==> src/rtl/multicycle_stage_sequencer_pkg.sv <==
// Shared stage encodings, enable bundle and width helpers
// for the multi-cycle stage sequencer.
package multicycle_stage_sequencer_pkg;

    typedef enum logic [3:0] {
        S_INIT     = 4'd0,
        S_IF       = 4'd1,
        S_IF_WAIT  = 4'd2,
        S_ID       = 4'd3,
        S_EX       = 4'd4,
        S_MEM      = 4'd5,
        S_MEM_WAIT = 4'd6,
        S_WB       = 4'd7,
        S_HALT     = 4'd8
    } stage_e;

    typedef struct packed {
        logic pc;
        logic if_id;
        logic id_ex;
        logic ex_mem;
        logic mem_wb;
        logic ram;
        logic rf;
        logic srn;
    } en_t;

    function automatic int max_int(input int a, input int b);
        return (a > b) ? a : b;
    endfunction

    // Bits needed to hold 0..max_val, never less than one.
    function automatic int cnt_width(input int max_val);
        return (max_val > 0) ? $clog2(max_val + 1) : 1;
    endfunction

endpackage

==> src/rtl/multicycle_stage_sequencer_wait_timer.sv <==
// Shared wait-state timer: minimum latency compare, busy
// extension and stall watchdog for IF_WAIT / MEM_WAIT.
module stage_wait_timer
    import multicycle_stage_sequencer_pkg::*;
#(
    parameter int WAIT_W    = 1,
    parameter int STALL_MAX = 255
) (
    input  logic              clk,
    input  logic              reset_n,
    input  logic              active,
    input  logic              busy,
    input  logic [WAIT_W-1:0] limit,
    output logic              done,
    output logic              trip
);

    localparam int STALL_W = cnt_width(STALL_MAX);

    logic [WAIT_W-1:0]  wait_cnt;
    logic [STALL_W-1:0] stall_cnt;
    logic               at_lim;
    logic               stalled;

    always_comb begin
        at_lim  = (wait_cnt >= limit);
        done    = active && at_lim && !busy;
        stalled = active && at_lim && busy;
        trip    = (STALL_MAX != 0) && stalled
                  && (stall_cnt == STALL_W'(STALL_MAX));
    end

    // Both counters saturate; only the compares matter.
    always_ff @(posedge clk or negedge reset_n) begin
        if (!reset_n) begin
            wait_cnt  <= '0;
            stall_cnt <= '0;
        end else if (!active) begin
            wait_cnt  <= '0;
            stall_cnt <= '0;
        end else begin
            if (!at_lim)
                wait_cnt <= wait_cnt + WAIT_W'(1);
            if (stalled && (stall_cnt != STALL_W'(STALL_MAX)))
                stall_cnt <= stall_cnt + STALL_W'(1);
        end
    end

endmodule

==> src/rtl/multicycle_stage_sequencer.sv <==
// Multi-cycle stage sequencer: walks one instruction through
// IF..WB and drives the per-stage datapath write enables.
module multicycle_stage_sequencer
    import multicycle_stage_sequencer_pkg::*;
#(
    parameter int IF_LAT    = 2,
    parameter int MEM_LAT   = 2,
    parameter int STALL_MAX = 255,
    parameter int CNT_W     = 32
) (
    input  logic             clk,
    input  logic             reset_n,
    input  logic             imem_busy,
    input  logic             dmem_busy,
    input  logic             mem_op,
    input  logic             mem_we,
    input  logic             halt_req,
    input  logic             resume,
    output logic             pc_wren,
    output logic             if_id_wren,
    output logic             id_ex_wren,
    output logic             ex_mem_wren,
    output logic             mem_wb_wren,
    output logic             ram_wren,
    output logic             reg_wren,
    output logic             stage_reset_n,
    output logic [3:0]       stage,
    output logic             halted,
    output logic             stall_fault,
    output logic [CNT_W-1:0] retired
);

    localparam int WAIT_MAX = max_int(IF_LAT, MEM_LAT) - 1;
    localparam int WAIT_W   = cnt_width(WAIT_MAX);

    stage_e            state;
    stage_e            next;
    logic              mem_op_q;
    logic              in_wait;
    logic              busy;
    logic              done;
    logic              trip;
    logic [WAIT_W-1:0] limit;
    en_t               en;

    // A data-less MEM_WAIT finishes in one cycle and ignores busy.
    always_comb begin
        in_wait = (state == S_IF_WAIT) || (state == S_MEM_WAIT);
        busy    = 1'b0;
        limit   = '0;
        if (state == S_IF_WAIT) begin
            busy  = imem_busy;
            limit = WAIT_W'(IF_LAT - 1);
        end else if (state == S_MEM_WAIT && mem_op_q) begin
            busy  = dmem_busy;
            limit = WAIT_W'(MEM_LAT - 1);
        end
    end

    stage_wait_timer #(
        .WAIT_W   (WAIT_W),
        .STALL_MAX(STALL_MAX)
    ) u_timer (
        .clk    (clk),
        .reset_n(reset_n),
        .active (in_wait),
        .busy   (busy),
        .limit  (limit),
        .done   (done),
        .trip   (trip)
    );

    always_ff @(posedge clk or negedge reset_n) begin
        if (!reset_n)
            state <= S_INIT;
        else
            state <= next;
    end

    always_comb begin
        next = S_INIT;
        case (state)
            S_INIT:     next = S_IF;
            S_IF:       next = S_IF_WAIT;
            S_IF_WAIT:  next = trip ? S_HALT :
                               done ? S_ID : S_IF_WAIT;
            S_ID:       next = S_EX;
            S_EX:       next = S_MEM;
            S_MEM:      next = S_MEM_WAIT;
            S_MEM_WAIT: next = trip ? S_HALT :
                               done ? S_WB : S_MEM_WAIT;
            S_WB:       next = halt_req ? S_HALT : S_IF;
            S_HALT:     next = (resume && !stall_fault) ?
                               S_IF : S_HALT;
            default:    next = S_INIT;
        endcase
    end

    always_comb begin
        en = '0;
        case (state)
            S_IF:       en.srn = 1'b1;
            S_IF_WAIT: begin
                en.srn   = 1'b1;
                en.if_id = done;
            end
            S_ID: begin
                en.srn   = 1'b1;
                en.id_ex = 1'b1;
            end
            S_EX: begin
                en.srn    = 1'b1;
                en.ex_mem = 1'b1;
            end
            S_MEM: begin
                en.srn = 1'b1;
                en.pc  = 1'b1;
                en.ram = mem_we;
            end
            S_MEM_WAIT: begin
                en.srn    = 1'b1;
                en.mem_wb = done;
            end
            S_WB:       en.rf = 1'b1;
            default:    en = '0;
        endcase
    end

    always_ff @(posedge clk or negedge reset_n) begin
        if (!reset_n) begin
            mem_op_q    <= 1'b0;
            retired     <= '0;
            stall_fault <= 1'b0;
        end else begin
            if (state == S_EX)
                mem_op_q <= mem_op;
            if (state == S_WB)
                retired <= retired + CNT_W'(1);
            if (trip)
                stall_fault <= 1'b1;
        end
    end

    assign pc_wren       = en.pc;
    assign if_id_wren    = en.if_id;
    assign id_ex_wren    = en.id_ex;
    assign ex_mem_wren   = en.ex_mem;
    assign mem_wb_wren   = en.mem_wb;
    assign ram_wren      = en.ram;
    assign reg_wren      = en.rf;
    assign stage_reset_n = en.srn;
    assign stage         = state;
    assign halted        = (state == S_HALT);

endmodule

==> config.mk <==
export PLATFORM = ihp-sg13g2
export DESIGN_NAME = multicycle_stage_sequencer
export DESIGN_NICKNAME = d
export VERILOG_FILES = /design/src/rtl/multicycle_stage_sequencer_pkg.sv /design/src/rtl/multicycle_stage_sequencer_wait_timer.sv /design/src/rtl/multicycle_stage_sequencer.sv
export SDC_FILE = /design/constraint.sdc
export NUM_CORES = 1
export LEC_CHECK = 0
export BUFFER_PORTS_ARGS = -buffer_cell sg13g2_buf_2
export CAP_MARGIN = 20
export CORE_ASPECT_RATIO = 1.75
export CORE_MARGIN = 24
export CORE_UTILIZATION = 55
export CTS_CLUSTER_SIZE = 6
export DETAILED_ROUTE_END_ITERATION = 10
export GPL_TIMING_DRIVEN = 0
export HOLD_SLACK_MARGIN = 0.1
export PLACE_DENSITY = 0.81
export RECOVER_POWER = 50
export SLEW_MARGIN = 20
export SYNTH_ARGS = -nofsm -noshare
export SYNTH_HDL_FRONTEND = slang
export SYNTH_SLANG_ARGS = --single-unit
export TNS_END_PERCENT = 100
==> constraint.sdc <==
create_clock -name clk -period 1.8 [get_ports clk]
set_clock_uncertainty 0.2 [all_clocks]
set_input_delay 0.18 -clock clk [delete_from_list [all_inputs] [get_ports clk]]
set_output_delay 0.18 -clock clk [all_outputs]
set_load 0.01 [all_outputs]
# Yosys cells after proc, flatten, opt, wreduce, memory -nomap -nowiden
# Index checks and enable logic that the tools add are counted.
[classes]
n_addsub = 3
n_mul = 0
div = 0
order_cmp = 1
eq_ne = 12
shifts = 0
muxes = 23
bitwise_logic = 0
n_reduce_logical = 12
[op_table]
columns = ["cell", "n"]
rows = [
  ["4-bit case mux with 9 select lines", 1],
  ["32-bit by 1-bit adder with 32-bit output, second input constant", 1],
  ["4-bit by 3-bit == test with 1-bit output, second input constant", 4],
  ["1-bit two-way mux", 16],
  ["4-bit two-way mux", 4],
  ["8-bit two-way mux", 2],
  ["8-bit by 1-bit adder with 8-bit output, second input constant", 1],
  ["4-bit by 2-bit == test with 1-bit output, second input constant", 2],
  ["8-bit == test, second input constant", 1],
  ["8-bit inequality test, second input constant", 1],
  ["1-bit logical AND", 7],
  ["6-bit OR reduction", 1],
  ["4-bit by 1-bit == test with 1-bit output, second input constant", 1],
  ["4-bit == test, second input constant", 1],
  ["4-bit zero test", 1],
  ["2-bit inequality test, second input constant", 2],
  ["1-bit zero test", 2],
  ["1-bit adder, second input constant", 1],
  ["1-bit >= comparator", 1],
  ["1-bit logical OR", 1],
]
[totals]
regBits = 47
latch_bits = 0
ramBits = 0
rom_bits = 0
in_bits = 8
memories = 0

# Longest topological paths before layout
# Gate-level depths: netlist (run 1).
[depth]
word_depth = 10
mapped_depth = 7
ltp_nobuf = 4

# Hierarchy
# Synthesis (run 1) repeated with hierarchy kept, for this count alone.
[unflattened]
cells_unflattened = 223
area_unflattened_um2 = 4173.0
[by_module_without_submodules]
columns = ["module", "n_inst", "cells_each", "area_each_um2", "seq_area_each_um2"]
rows = [
  ["multicycle_stage_sequencer", 1, 171, 3329.3, 1861.6],
  ["stage_wait_timer", 1, 52, 843.7, 440.9],
]

# Worst setup path before layout (run 1)
# OpenSTA, ideal clock, no wires.
[synth_path]
path_type = "reg-to-reg"
start = "register state[2], in the netlist stage[2]"
end = "register u_timer.stall_cnt[5]"
t_arrival_ns = 0.995
t_required_ns = 1.478
path_slack_ns = 0.483
stages_incl_launch_ff = 7
path_buffers = 2
path_cell_list = "dfrbpq_1 -> buf_8 -> nand3_1 -> a21o_1 -> buf_2 -> nor4_1 -> mux2_1"
[synth_between]
elab_chain_cells = 9
word_cells_on_any_way = 14
[synth_rtl]
columns = ["element", "line", "text"]
rows = [
  ["start: declaration", "multicycle_stage_sequencer.sv:36", "stage_e state;"],
  ["start signal: assignment", "multicycle_stage_sequencer.sv:77", "state <= next;"],
  ["4-bit by 3-bit == test with 1-bit output", "multicycle_stage_sequencer.sv:48, multicycle_stage_sequencer.sv:54", ""],
  ["1-bit logical AND", "multicycle_stage_sequencer.sv:54", "end else if (state == S_MEM_WAIT && mem_op_q) begin"],
  ["1-bit two-way mux", "multicycle_stage_sequencer.sv:54", ""],
  ["1-bit two-way mux", "multicycle_stage_sequencer.sv:51", "if (state == S_IF_WAIT) begin"],
  ["1-bit >= comparator", "multicycle_stage_sequencer_wait_timer.sv:26", "at_lim = (wait_cnt >= limit);"],
  ["1-bit logical AND (2 in a row)", "multicycle_stage_sequencer_wait_timer.sv:28", "stalled = active && at_lim && busy;"],
  ["1-bit logical AND", "multicycle_stage_sequencer_wait_timer.sv:44", "if (stalled && (stall_cnt != STALL_W'(STALL_MAX)))"],
  ["2-bit inequality test (no source line)", "-", ""],
  ["end signal: assignment", "multicycle_stage_sequencer_wait_timer.sv:45", "stall_cnt <= stall_cnt + STALL_W'(1);"],
  ["end: declaration", "multicycle_stage_sequencer_wait_timer.sv:21", "logic [STALL_W-1:0] stall_cnt;"],
]
# Several ways; a longest one is shown, not always the timed one.
# A chain may end at the register's enable or synchronous reset.

# Final worst setup path (run 1)
[layout_path]
start = "register state[1], in the netlist stage[1]"
end = "output mem_wb_wren"
[layout_between]
elab_chain_cells = 8
word_cells_on_any_way = 13
[layout_rtl]
columns = ["element", "line", "text"]
rows = [
  ["4-bit by 3-bit == test with 1-bit output", "multicycle_stage_sequencer.sv:48, multicycle_stage_sequencer.sv:54, multicycle_stage_sequencer.sv:101", ""],
  ["1-bit logical AND", "multicycle_stage_sequencer.sv:54", ""],
  ["1-bit two-way mux", "multicycle_stage_sequencer.sv:54", ""],
  ["1-bit two-way mux", "multicycle_stage_sequencer.sv:51", ""],
  ["1-bit >= comparator", "multicycle_stage_sequencer_wait_timer.sv:26", ""],
  ["1-bit logical AND (2 in a row)", "multicycle_stage_sequencer_wait_timer.sv:27", "done = active && at_lim && !busy;"],
  ["1-bit two-way mux *", "multicycle_stage_sequencer.sv:101", "case (state)"],
  ["end: declaration", "multicycle_stage_sequencer.sv:23", "output logic mem_wb_wren,"],
]
# Every way passes the cells marked *; elsewhere a longest branch is shown, timed or not.

==> out/results.tsv, run 1 <==
stage	metric	value	unit
run_status	status	completed	
worst_setup_path	CP startpoint	stage[1]	
finish	Post-Layout Inst Area	5150	um^2
finish	most common cell after layout, fill and taps aside	dfrbpq_1	
timing	Final Max Tran Viols	0	
floorplan	Initial Utilization	57.6	%
timing	Slew headroom	89.0	%
finish	Layout fillers	401	
cts	clk slew on worst S/H paths	0.05	ns
placement	port bufs	53	
floorplan	Die H	166	um
floorplan	area of the core	7620	um^2
finish	ant diodes	0	
cts	CTS Root Cell	buf_4	
timing	fin crit period	1.68	ns
yosys	post-synthesis sequential area ratio	52.5	%
drt	Vias	1990	
placement	Post-DP Area	4980	um^2
finish	most frequent cells in the layout	47 x dfrbpq_1, 45 x buf_1, 26 x buf_2	
drt	Routed Metal2 length	4890	um
floorplan	Tapcells	0	
drt	Metal3 wire len	3190	um
placement	routability cong.	0.491	
timing	setup TNS	0	ns
drt	drc violations	0	
yosys	Synth top area share	52.5	%
yosys	post-synth top area cell	dfrbpq_1	
finish	share of layout cells above drive strength 1	13.9	%
pwr	pwr/cell area	503	nW/um^2
cts	CTS tree	done	
floorplan	Die Area	19200	um^2
timing	RSZ-0062 raised after global routing	false	
placement	hpwl dp	6700	um
finish	synth-to-layout area growth	17.4	%
worst_setup_path	CP Class	register to output pin	
global_route	largest net degree at the start of global routing	9	
pwr	Max rail drop VDD	12300	uV
cts	Num CTS Buffers	9	
cts	CTS sink cnt	47	
run	MaxCap Viol Count	0	
drt	Metal4 wire len	317	um
yosys	Mapped Area	4390	um^2
timing	fin crit share	93.2	%
worst_setup_path	crit-path max FO	8	
timing	pins over their fanout limit	0	
global_route	first-pass GRT wire length	13000	um
drt	wire per inst	25.5	um
timing	Worst Tran Pin Value	0.276	ns
worst_setup_path	RR Startpoint	stage[2]	
yosys	top_reg_cell synth	dfrbpq_1	
global_route	GRT overflow	0	
finish	Final nets	339	
drt	1st-pass router iterations	4	
yosys	FF+latch count, synth	47	
drt	routed vias/inst	6.03	
floorplan	chip width	116	um
drt	DRT iter0 DRCs	134	
yosys	Syn Area/Cell	17.8	um^2
timing	Max Clock Freq	596	MHz
floorplan	IO Count	54	
yosys	Synth area leaders	dfrbpq_1 52%, xor2_1 6.9%, nor4_1 4.0%	
hold_path	Hold Crit Start	stall_fault	
cts	clock buffer depth	2	
cts	worst skew pair latency	0.23	ns
timing	Hold Slack	0.0992	ns
yosys	Mapped Nets	255	
timing	final hold viol count	0	
drt	antenna-violating nets left	0	
finish	fin cells	330	
yosys	Synth Instances	247	
drt	WL final	8400	um
worst_setup_path	Data required, critical path	1.42	ns
global_route	total track usage	6.08	%
yosys	Synth Warn #	1	
global_route	initial antenna violation count	0	
cts	H-tree Lvls	3	
worst_setup_path	Worst setup SP type	register	
hold_path	Worst Hold Class	register to register	
timing	final setup fails	0	
yosys	Distinct cells, synth	28	
placement	Cells after DPL	315	
worst_setup_path	critical path capture point type	output pin	
pwr	Pleak	0.177	uW
worst_setup_path	Worst EP arrival	1.30	ns
cts	post-CTS setup buffer count	0	
global_route	vias in the first global route	1968	
floorplan	num rows	30	
## power by group
group	internal [uW]	switching [uW]
combinational	253	314
clock	185	211
sequential	1560	68.4
total	2000	594
## path summary, 6_finish.rpt
path	cells after the start	slack [ns]	end
worst max-delay path	8	0.12	mem_wb_wren
worst min-delay path	1	0.1	stall_fault
worst max register to register	7	0.14	stage[3]
worst min register to register	1	0.1	stall_fault
max in group asynchronous	5	0.67	retired[16]
min in group asynchronous	3	0.18	u_timer.stall_cnt[2]
## kinds of logic (layout without fill, tap and decap cells)
logic type,Yosys count,after routing,synth area share (%)
multiplexers,7,7,2.90
XOR/XNOR,32,32,10.6
buffers and inverters,26,109,5.05
AO/OA/AOI/OAI,11,11,2.73
flip-flops,47,47,52.5
AND/OR/NAND/NOR,124,124,26.3
## worst max-delay path, cell delays in order (launching register included)
cell	delay [ns]
dfrbpq_1	0.19
buf_4	0.09
buf_2	0.11
nor2b_1	0.13
nand2_1	0.10
buf_2	0.14
a21o_1	0.15
nor2_1	0.07
buf_2	0.10
## flip-flops by register name, indices dropped and copies added, names as in the netlist
name,count
stage,4
retired,32
u_timer.wait_cnt,1
stall_fault,1
u_timer.stall_cnt,8
mem_op_q,1
## layout make-up
| type | count | area [um^2] | share of cell area, % |
|---|---|---|---|
| clock buffer | 9 | 131 | 2.54 |
| clock inverter | 1 | 5.44 | 0.106 |
| multi-input combinational | 174 | 1870 | 36.3 |
| sequential | 47 | 2300 | 44.7 |
| buffer | 9 | 129 | 2.50 |
| inverter | 17 | 92.5 | 1.80 |
| timing repair buffer | 73 | 621 | 12.0 |
## synth_stat cells (4+ instances only)
| master | instances |
|---|---|
| nand2b_1 | 5 |
| nor2_1 | 21 |
| nand2_1 | 23 |
| nand4_1 | 7 |
| xnor2_1 | 11 |
| nor4_1 | 16 |
| xor2_1 | 21 |
| mux2_1 | 7 |
| inv_1 | 17 |
| and2_1 | 10 |
| buf_4 | 4 |
| nand3_1 | 10 |
| and4_1 | 4 |
| dfrbpq_1 | 47 |
| nor3_1 | 18 |
## stage by stage
stage	power, uW	util, %	setup WS (ns)
2_1_floorplan	1960	-	0.483
3_3_place_gp	2170	63.9	0.388
3_5_place_dp	2210	65.3	0.118
4_1_cts	2610	68.2	0.00227
5_1_grt	2710	67.6	0.00781
6_report	2590	67.6	0.122
## routing by layer
metal | vias to the layer above | global-route usage, % | share of wire, %
Metal2 | 885 | 17.2 | 58
Metal5 | - | 0 | 0
Metal3 | 51 | 8.24 | 38
Metal1 | 1054 | - | -
Metal4 | 0 | 0 | 3.8
## repair_timing
action                                  in CTS  in global routing
endpoints found under the setup margin       0                  6
gates resized for setup                      0                  4
hold buffers                                 5                  0
endpoints found under the hold margin        5                  0
(Power assumes the default switching activity.)
==> inputs of run 2 (changes only) <==
Settings changed: BUFFER_PORTS_ARGS -buffer_cell sg13g2_buf_2 to unset, CORE_UTILIZATION 55 to 56, DONT_BUFFER_PORTS set to 1, PLACE_DENSITY 0.81 to 0.75.
==> run 2 against run 1 <==
  * Count of clock-buffer cells in the layout did not move
  * Core utilization shrank 4.7 points
  * Largest cell class unchanged
  * Sequential share of layout area is 3.7 points higher
  * Worst setup slack got worse by 0.0073 ns
  * Via count decreased by 10%
  * Cell area shrank 7.6%
  * Sequential power about the same
  * Highest routed layer unchanged
  * Critical endpoint is now if_id_wren
  * Cell count fell by 16%
  * Critical path type unchanged
==> out/results.tsv, run 2 (synthesis results as in run 1) <==
stage	metric	value	unit	change
finish	Post-Layout Inst Area	4760	um^2	-7.6%
cts	CTS Root Cell	buf_4		
finish	most common cell after layout, fill and taps aside	dfrbpq_1		
floorplan	area of the core	7570	um^2	-0.71%
floorplan	Initial Utilization	58.0	%	+0.41 points
timing	Worst Tran Pin Value	0.437	ns	+0.161 ns
worst_setup_path	Worst setup SP type	register		
cts	worst skew pair latency	0.23	ns	about the same
hold_path	Worst Hold Class	register to register		
floorplan	Tapcells	0		unchanged
pwr	combinational group share of total power	17.8	%	-4.1 points
finish	share of layout cells above drive strength 1	9.35	%	-4.6 points
cts	H-tree Lvls	3		unchanged
finish	Top reg by flops	retired		
run_status	status	completed		
finish	Final Util	62.9	%	-4.7 points
worst_setup_path	CP startpoint	stage[1]		
pwr	Seq pwr share	66.2	%	+3.4 points
pwr	Pint	1930	uW	-3.2%
drt	routed vias/inst	6.42		+6.5%
worst_setup_path	worst path buffer plus inverter count	3		-1
worst_setup_path	CP top delay family	buffers and inverters		
cts	CTS tree	done		
finish	Multi-input gate area	1880	um^2	+0.48%
drt	DRT iter0 DRCs	102		-24%
worst_setup_path	slowest CP cell	dfrbpq_1		
finish	most frequent cells in the layout	47 x dfrbpq_1, 23 x nand2_1, 21 x xor2_1		
timing	Slew headroom	82.6	%	-6.4 points
finish	max reg flops	32		unchanged
cts	CTS sink cnt	47		unchanged
placement	Post-DP Area	4430	um^2	-11%
global_route	GRT overflow	0		unchanged
timing	setup TNS	0	ns	unchanged
finish	Final nets	287		-15%
pwr	clock share of power	16.0	%	+0.7 points
pwr	Pleak	0.196	uW	+10%
drt	wire per inst	28.2	um	+11%
worst_setup_path	CP Class	register to output pin		
finish	Register Area	2300	um^2	unchanged
worst_setup_path	crit-path max FO	8		unchanged
worst_setup_path	max incr delay on CP	0.23	ns	+0.04 ns
floorplan	chip width	115	um	-0.52%
cts	clock buffer depth	2		unchanged
worst_setup_path	Worst EP arrival	1.31	ns	about the same
floorplan	num rows	30		unchanged
timing	RSZ-0062 raised after global routing	false		
global_route	first-pass GRT wire length	12100	um	-6.8%
placement	port bufs	0		-100%
cts	post-CTS setup buffer count	0		unchanged
run	MaxCap Viol Count	0		unchanged
floorplan	IO Count	54		unchanged
drt	WL final	7850	um	-6.6%
cts	Num CTS Buffers	9		unchanged
worst_setup_path	CP cell instances	buf_4 -> buf_2 -> nor2b_2 -> nand2_1 -> buf_2 -> a21o_1 -> nor2_2		
cts	clk slew on worst S/H paths	0.05	ns	about the same
timing	final setup fails	0		unchanged
pwr	P_sw	580	uW	-2.3%
timing	final hold viol count	0		unchanged
worst_setup_path	Data required, critical path	1.42	ns	about the same
placement	routability cong.	0.523		+6.5%
finish	Layout fillers	395		-1.5%
drt	antenna-violating nets left	0		unchanged
timing	fin crit share	93.6	%	+0.41 points
placement	Cells after DPL	253		-20%
worst_setup_path	cell mode on critical path	buf_2		
drt	drc violations	0		unchanged
timing	Max Clock Freq	593	MHz	-0.44%
pwr	pwr/cell area	528	nW/um^2	+5.0%
hold_path	Hold Crit Start	retired[21]		
finish	synth-to-layout area growth	8.52	%	
floorplan	Die Area	19000	um^2	-1.2%
global_route	initial antenna violation count	0		unchanged
timing	fin crit period	1.69	ns	+0.00734 ns
finish	ant diodes	0		unchanged
finish	fin cells	278		-16%
timing	Final Max Tran Viols	0		unchanged
global_route	largest net degree at the start of global routing	48		+39
drt	Vias	1785		-10%
worst_setup_path	critical path capture point type	output pin		
drt	1st-pass router iterations	4		unchanged
pwr	Max rail drop VDD	4800	uV	-61%
floorplan	Die H	165	um	-0.64%
placement	hpwl dp	5710	um	-15%
global_route	total track usage	5.94	%	-0.14 points
worst_setup_path	RR Startpoint	stage[2]		
global_route	vias in the first global route	1792		-8.9%
timing	pins over their fanout limit	0		unchanged
pwr	Net Sw Frac	23.1	%	+0.15 points
[run 2: layer usage]
| metal | GRT usage (%) | up-vias | routed length (um) |
|---|---|---|---|
| Metal1 | - | 949 | - |
| Metal2 | 15.8 | 822 | 4480 |
| Metal3 | 8.69 | 14 | 3310 |
| Metal4 | 0.0759 | 0 | 49 |
| Metal5 | 0 | - | 0 |
[run 2: metrics by stage]
stage | power (uW) | hold slack, ns | setup slack (ns)
floorplan | 1960 | 0.0770 | 0.483
global placement | 2060 | 0.103 | 0.301
detailed placement | 2090 | 0.110 | 0.145
CTS | 2510 | 0.124 | 0.00127
global route | 2620 | 0.134 | 0.00982
finish | 2510 | 0.121 | 0.115
[run 2: layout make-up]
cell class / count / area share (%)
inverter: 17 / 1.94
buffer: 9 / 2.71
timing repair buffer: 21 / 4.65
clock inverter: 1 / 0.114
multi-input combinational: 174 / 39.5
clock buffer: 9 / 2.74
sequential: 47 / 48.4
[run 2: power groups by stage]
stage	registers (uW)	logic (uW)	clock network, uW
floorplan	1650	312	0
global placement	1680	374	0
detailed placement	1690	401	0
CTS	1670	427	415
global route	1680	497	448
finish	1660	448	401
[run 2: repair_timing]
action	4_1_cts	5_1_grt
pin swaps	0	1
resized for setup	1	6
endpoints found under the hold margin	52	0
hold buffers	7	0
setup endpoints to repair	2	3
[run 2: worst register-to-register path: stages, from the launching register on]
cell           delay, ns
dfrbpq_1            0.26
buf_8               0.11
buf_2               0.12
nand3_1             0.14
a21oi_2             0.14
nand3_1             0.09
dlygate4sd3_1       0.39
a21oi_1             0.07
[run 2: final timing paths]
kind / to / slack [ns] / depth (start not counted)
max in group asynchronous: u_timer.stall_cnt[0] / 0.45 / 4
hold reg to reg: retired[21] / 0.12 / 1
min in group asynchronous: retired[16] / 0.41 / 2
setup reg to reg: u_timer.stall_cnt[7] / 0.16 / 7
hold / removal: retired[21] / 0.12 / 1
setup / recovery: if_id_wren / 0.11 / 7
==> inputs of run 3 (changes only) <==
Clock period 1.8 ns to 2.2 ns, I/O delays scaled along.
==> run 3 against run 2 <==
  * Die area unchanged
  * Critical path depth unchanged
  * Largest cell class unchanged
  * Sequential power decreased by 18%
  * Largest power group unchanged
  * Cell area decreased by 0.46%
  * Global-route usage unchanged
  * Clock power decreased by 18%
==> out/results.tsv, run 3 (synthesis results as in run 1) <==
stage	metric	value	unit	change
timing	Worst Tran Pin Value	0.431	ns	-0.00595 ns
global_route	total track usage	5.94	%	unchanged
global_route	first-pass GRT wire length	12100	um	about the same
placement	port bufs	0		unchanged
pwr	Net Sw Frac	22.8	%	-0.30 points
drt	Vias	1772		-0.73%
finish	Top reg by flops	retired		
drt	drc violations	0		unchanged
floorplan	Die Area	19000	um^2	unchanged
pwr	pwr/cell area	435	nW/um^2	-18%
timing	final setup fails	0		unchanged
placement	routability cong.	0.523		unchanged
worst_setup_path	CP startpoint	stage[1]		
worst_setup_path	CP Class	register to register		
finish	Final nets	287		unchanged
cts	CTS tree	done		
pwr	Seq pwr share	66.0	%	-0.2 points
finish	Layout fillers	398		+0.76%
timing	fin crit period	1.95	ns	
floorplan	area of the core	7570	um^2	unchanged
floorplan	Die H	165	um	unchanged
drt	routed vias/inst	6.37		-0.73%
floorplan	Tapcells	0		unchanged
drt	WL final	7820	um	-0.37%
timing	Hold Slack	0.115	ns	-0.00659 ns
cts	clk slew on worst S/H paths	0.05	ns	about the same
global_route	largest net degree at the start of global routing	48		unchanged
pwr	clock share of power	16.0	%	about the same
timing	final hold viol count	0		unchanged
worst_setup_path	Data required, critical path	2.11	ns	+0.69 ns
timing	RSZ-0062 raised after global routing	false		
finish	fin cells	278		unchanged
finish	Multi-input gate area	1860	um^2	-0.87%
cts	post-cts resize count	0		-1
global_route	vias in the first global route	1794		+0.11%
timing	setup TNS	0	ns	unchanged
timing	fin crit share	88.7	%	
finish	ant diodes	0		unchanged
floorplan	num rows	30		unchanged
worst_setup_path	Worst EP arrival	1.86	ns	+0.55 ns
finish	most common cell after layout, fill and taps aside	dfrbpq_1		
placement	hpwl dp	5710	um	unchanged
finish	Register Area	2300	um^2	unchanged
global_route	GRT overflow	0		unchanged
pwr	Pint	1590	uW	-18%
placement	Cells after DPL	253		unchanged
timing	pins over their fanout limit	0		unchanged
cts	clock buffer depth	2		unchanged
global_route	initial antenna violation count	0		unchanged
drt	DRT iter0 DRCs	103		+0.98%
finish	most frequent cells in the layout	47 x dfrbpq_1, 23 x nand2_1, 21 x nor2_1, 21 x xor2_1		
finish	share of layout cells above drive strength 1	6.47	%	-2.9 points
hold_path	Worst Hold Class	register to register		
pwr	Pleak	0.196	uW	+0.45%
drt	1st-pass router iterations	4		unchanged
cts	Num CTS Buffers	9		unchanged
worst_setup_path	Worst setup SP type	register		
pwr	combinational group share of total power	18.0	%	+0.2 points
finish	max reg flops	32		unchanged
worst_setup_path	critical path capture point type	register		
placement	Setup WS pre-CTS	0.545	ns	+0.400 ns
timing	Slew headroom	82.8	%	+0.24 points
drt	antenna-violating nets left	0		unchanged
pwr	P_sw	469	uW	-19%
finish	synth-to-layout area growth	8.02	%	
cts	post-CTS setup buffer count	0		unchanged
cts	worst skew pair latency	0.23	ns	about the same
cts	CTS Root Cell	buf_4		
hold_path	Hold Crit Start	retired[31]		
run	MaxCap Viol Count	0		unchanged
timing	Max Clock Freq	513	MHz	
timing	Final Max Tran Viols	0		unchanged
cts	CTS sink cnt	47		unchanged
pwr	Max rail drop VDD	4210	uV	-12%
cts	H-tree Lvls	3		unchanged
timing	Final WS setup	0.249	ns	+0.134 ns
worst_setup_path	crit-path max FO	8		unchanged
drt	wire per inst	28.1	um	-0.37%
floorplan	Initial Utilization	58.0	%	unchanged
floorplan	IO Count	54		unchanged
run_status	status	completed		
floorplan	chip width	115	um	unchanged
worst_setup_path	RR Startpoint	stage[1]		
-- run 3: cell type report --
class                      count  area share, %
sequential                    47           48.6
multi-input combinational    174           39.3
timing repair buffer          21           4.56
clock buffer                   9           2.76
buffer                         9           2.72
inverter                      17           1.95
clock inverter                 1          0.115
-- run 3: what timing repair did --
action / 4_1_cts / 5_1_grt
hold buffers: 7 / 0
hold endpoints to repair: 51 / 0
endpoints found under the setup margin: 0 / 0
-- run 3: worst paths after layout --
kind / end / depth (start not counted) / slack, ns
max reg2reg: stage[3] / 7 / 0.25
min reg2reg: retired[31] / 1 / 0.11
min: retired[31] / 1 / 0.11
max: stage[3] / 7 / 0.25
max in group asynchronous: retired[3] / 4 / 0.80
min in group asynchronous: retired[16] / 2 / 0.45
-- run 3: power by group through the flow --
stage / logic [uW] / clock network (uW) / registers [uW]
floorplan: 255 / 0 / 1350
global placement: 306 / 0 / 1380
detailed placement: 328 / 0 / 1380
CTS: 368 / 339 / 1360
global route: 417 / 367 / 1370
finish: 372 / 330 / 1360
-- run 3: per-stage QoR --
| stage | power (uW) | util (%) | instance area [um^2] |
|---|---|---|---|
| after floorplan | 1610 | - | 4390 |
| after global placement | 1680 | 58.0 | 4390 |
| after detailed placement | 1710 | 58.6 | 4430 |
| after CTS | 2070 | 61.9 | 4680 |
| after global routing | 2160 | 62.6 | 4740 |
| final | 2060 | 62.6 | 4740 |
-- run 3: critical path, stage by stage, from the launching register on --
cell and delay, ns:
dfrbpq_1 0.22, dlygate4sd2_1 0.22, buf_1 0.14, nand2_1 0.10
nor2_1 0.35, a22oi_1 0.15, dlygate4sd3_1 0.41, nand2_1 0.04
-- run 3: layer usage --
layer / track usage, % / routed length [um] / up-vias
Metal1: - / - / 946
Metal2: 15.8 / 4380 / 800
Metal3: 8.71 / 3320 / 26
Metal4: 0.0759 / 115 / 0
Metal5: 0 / 0 / -
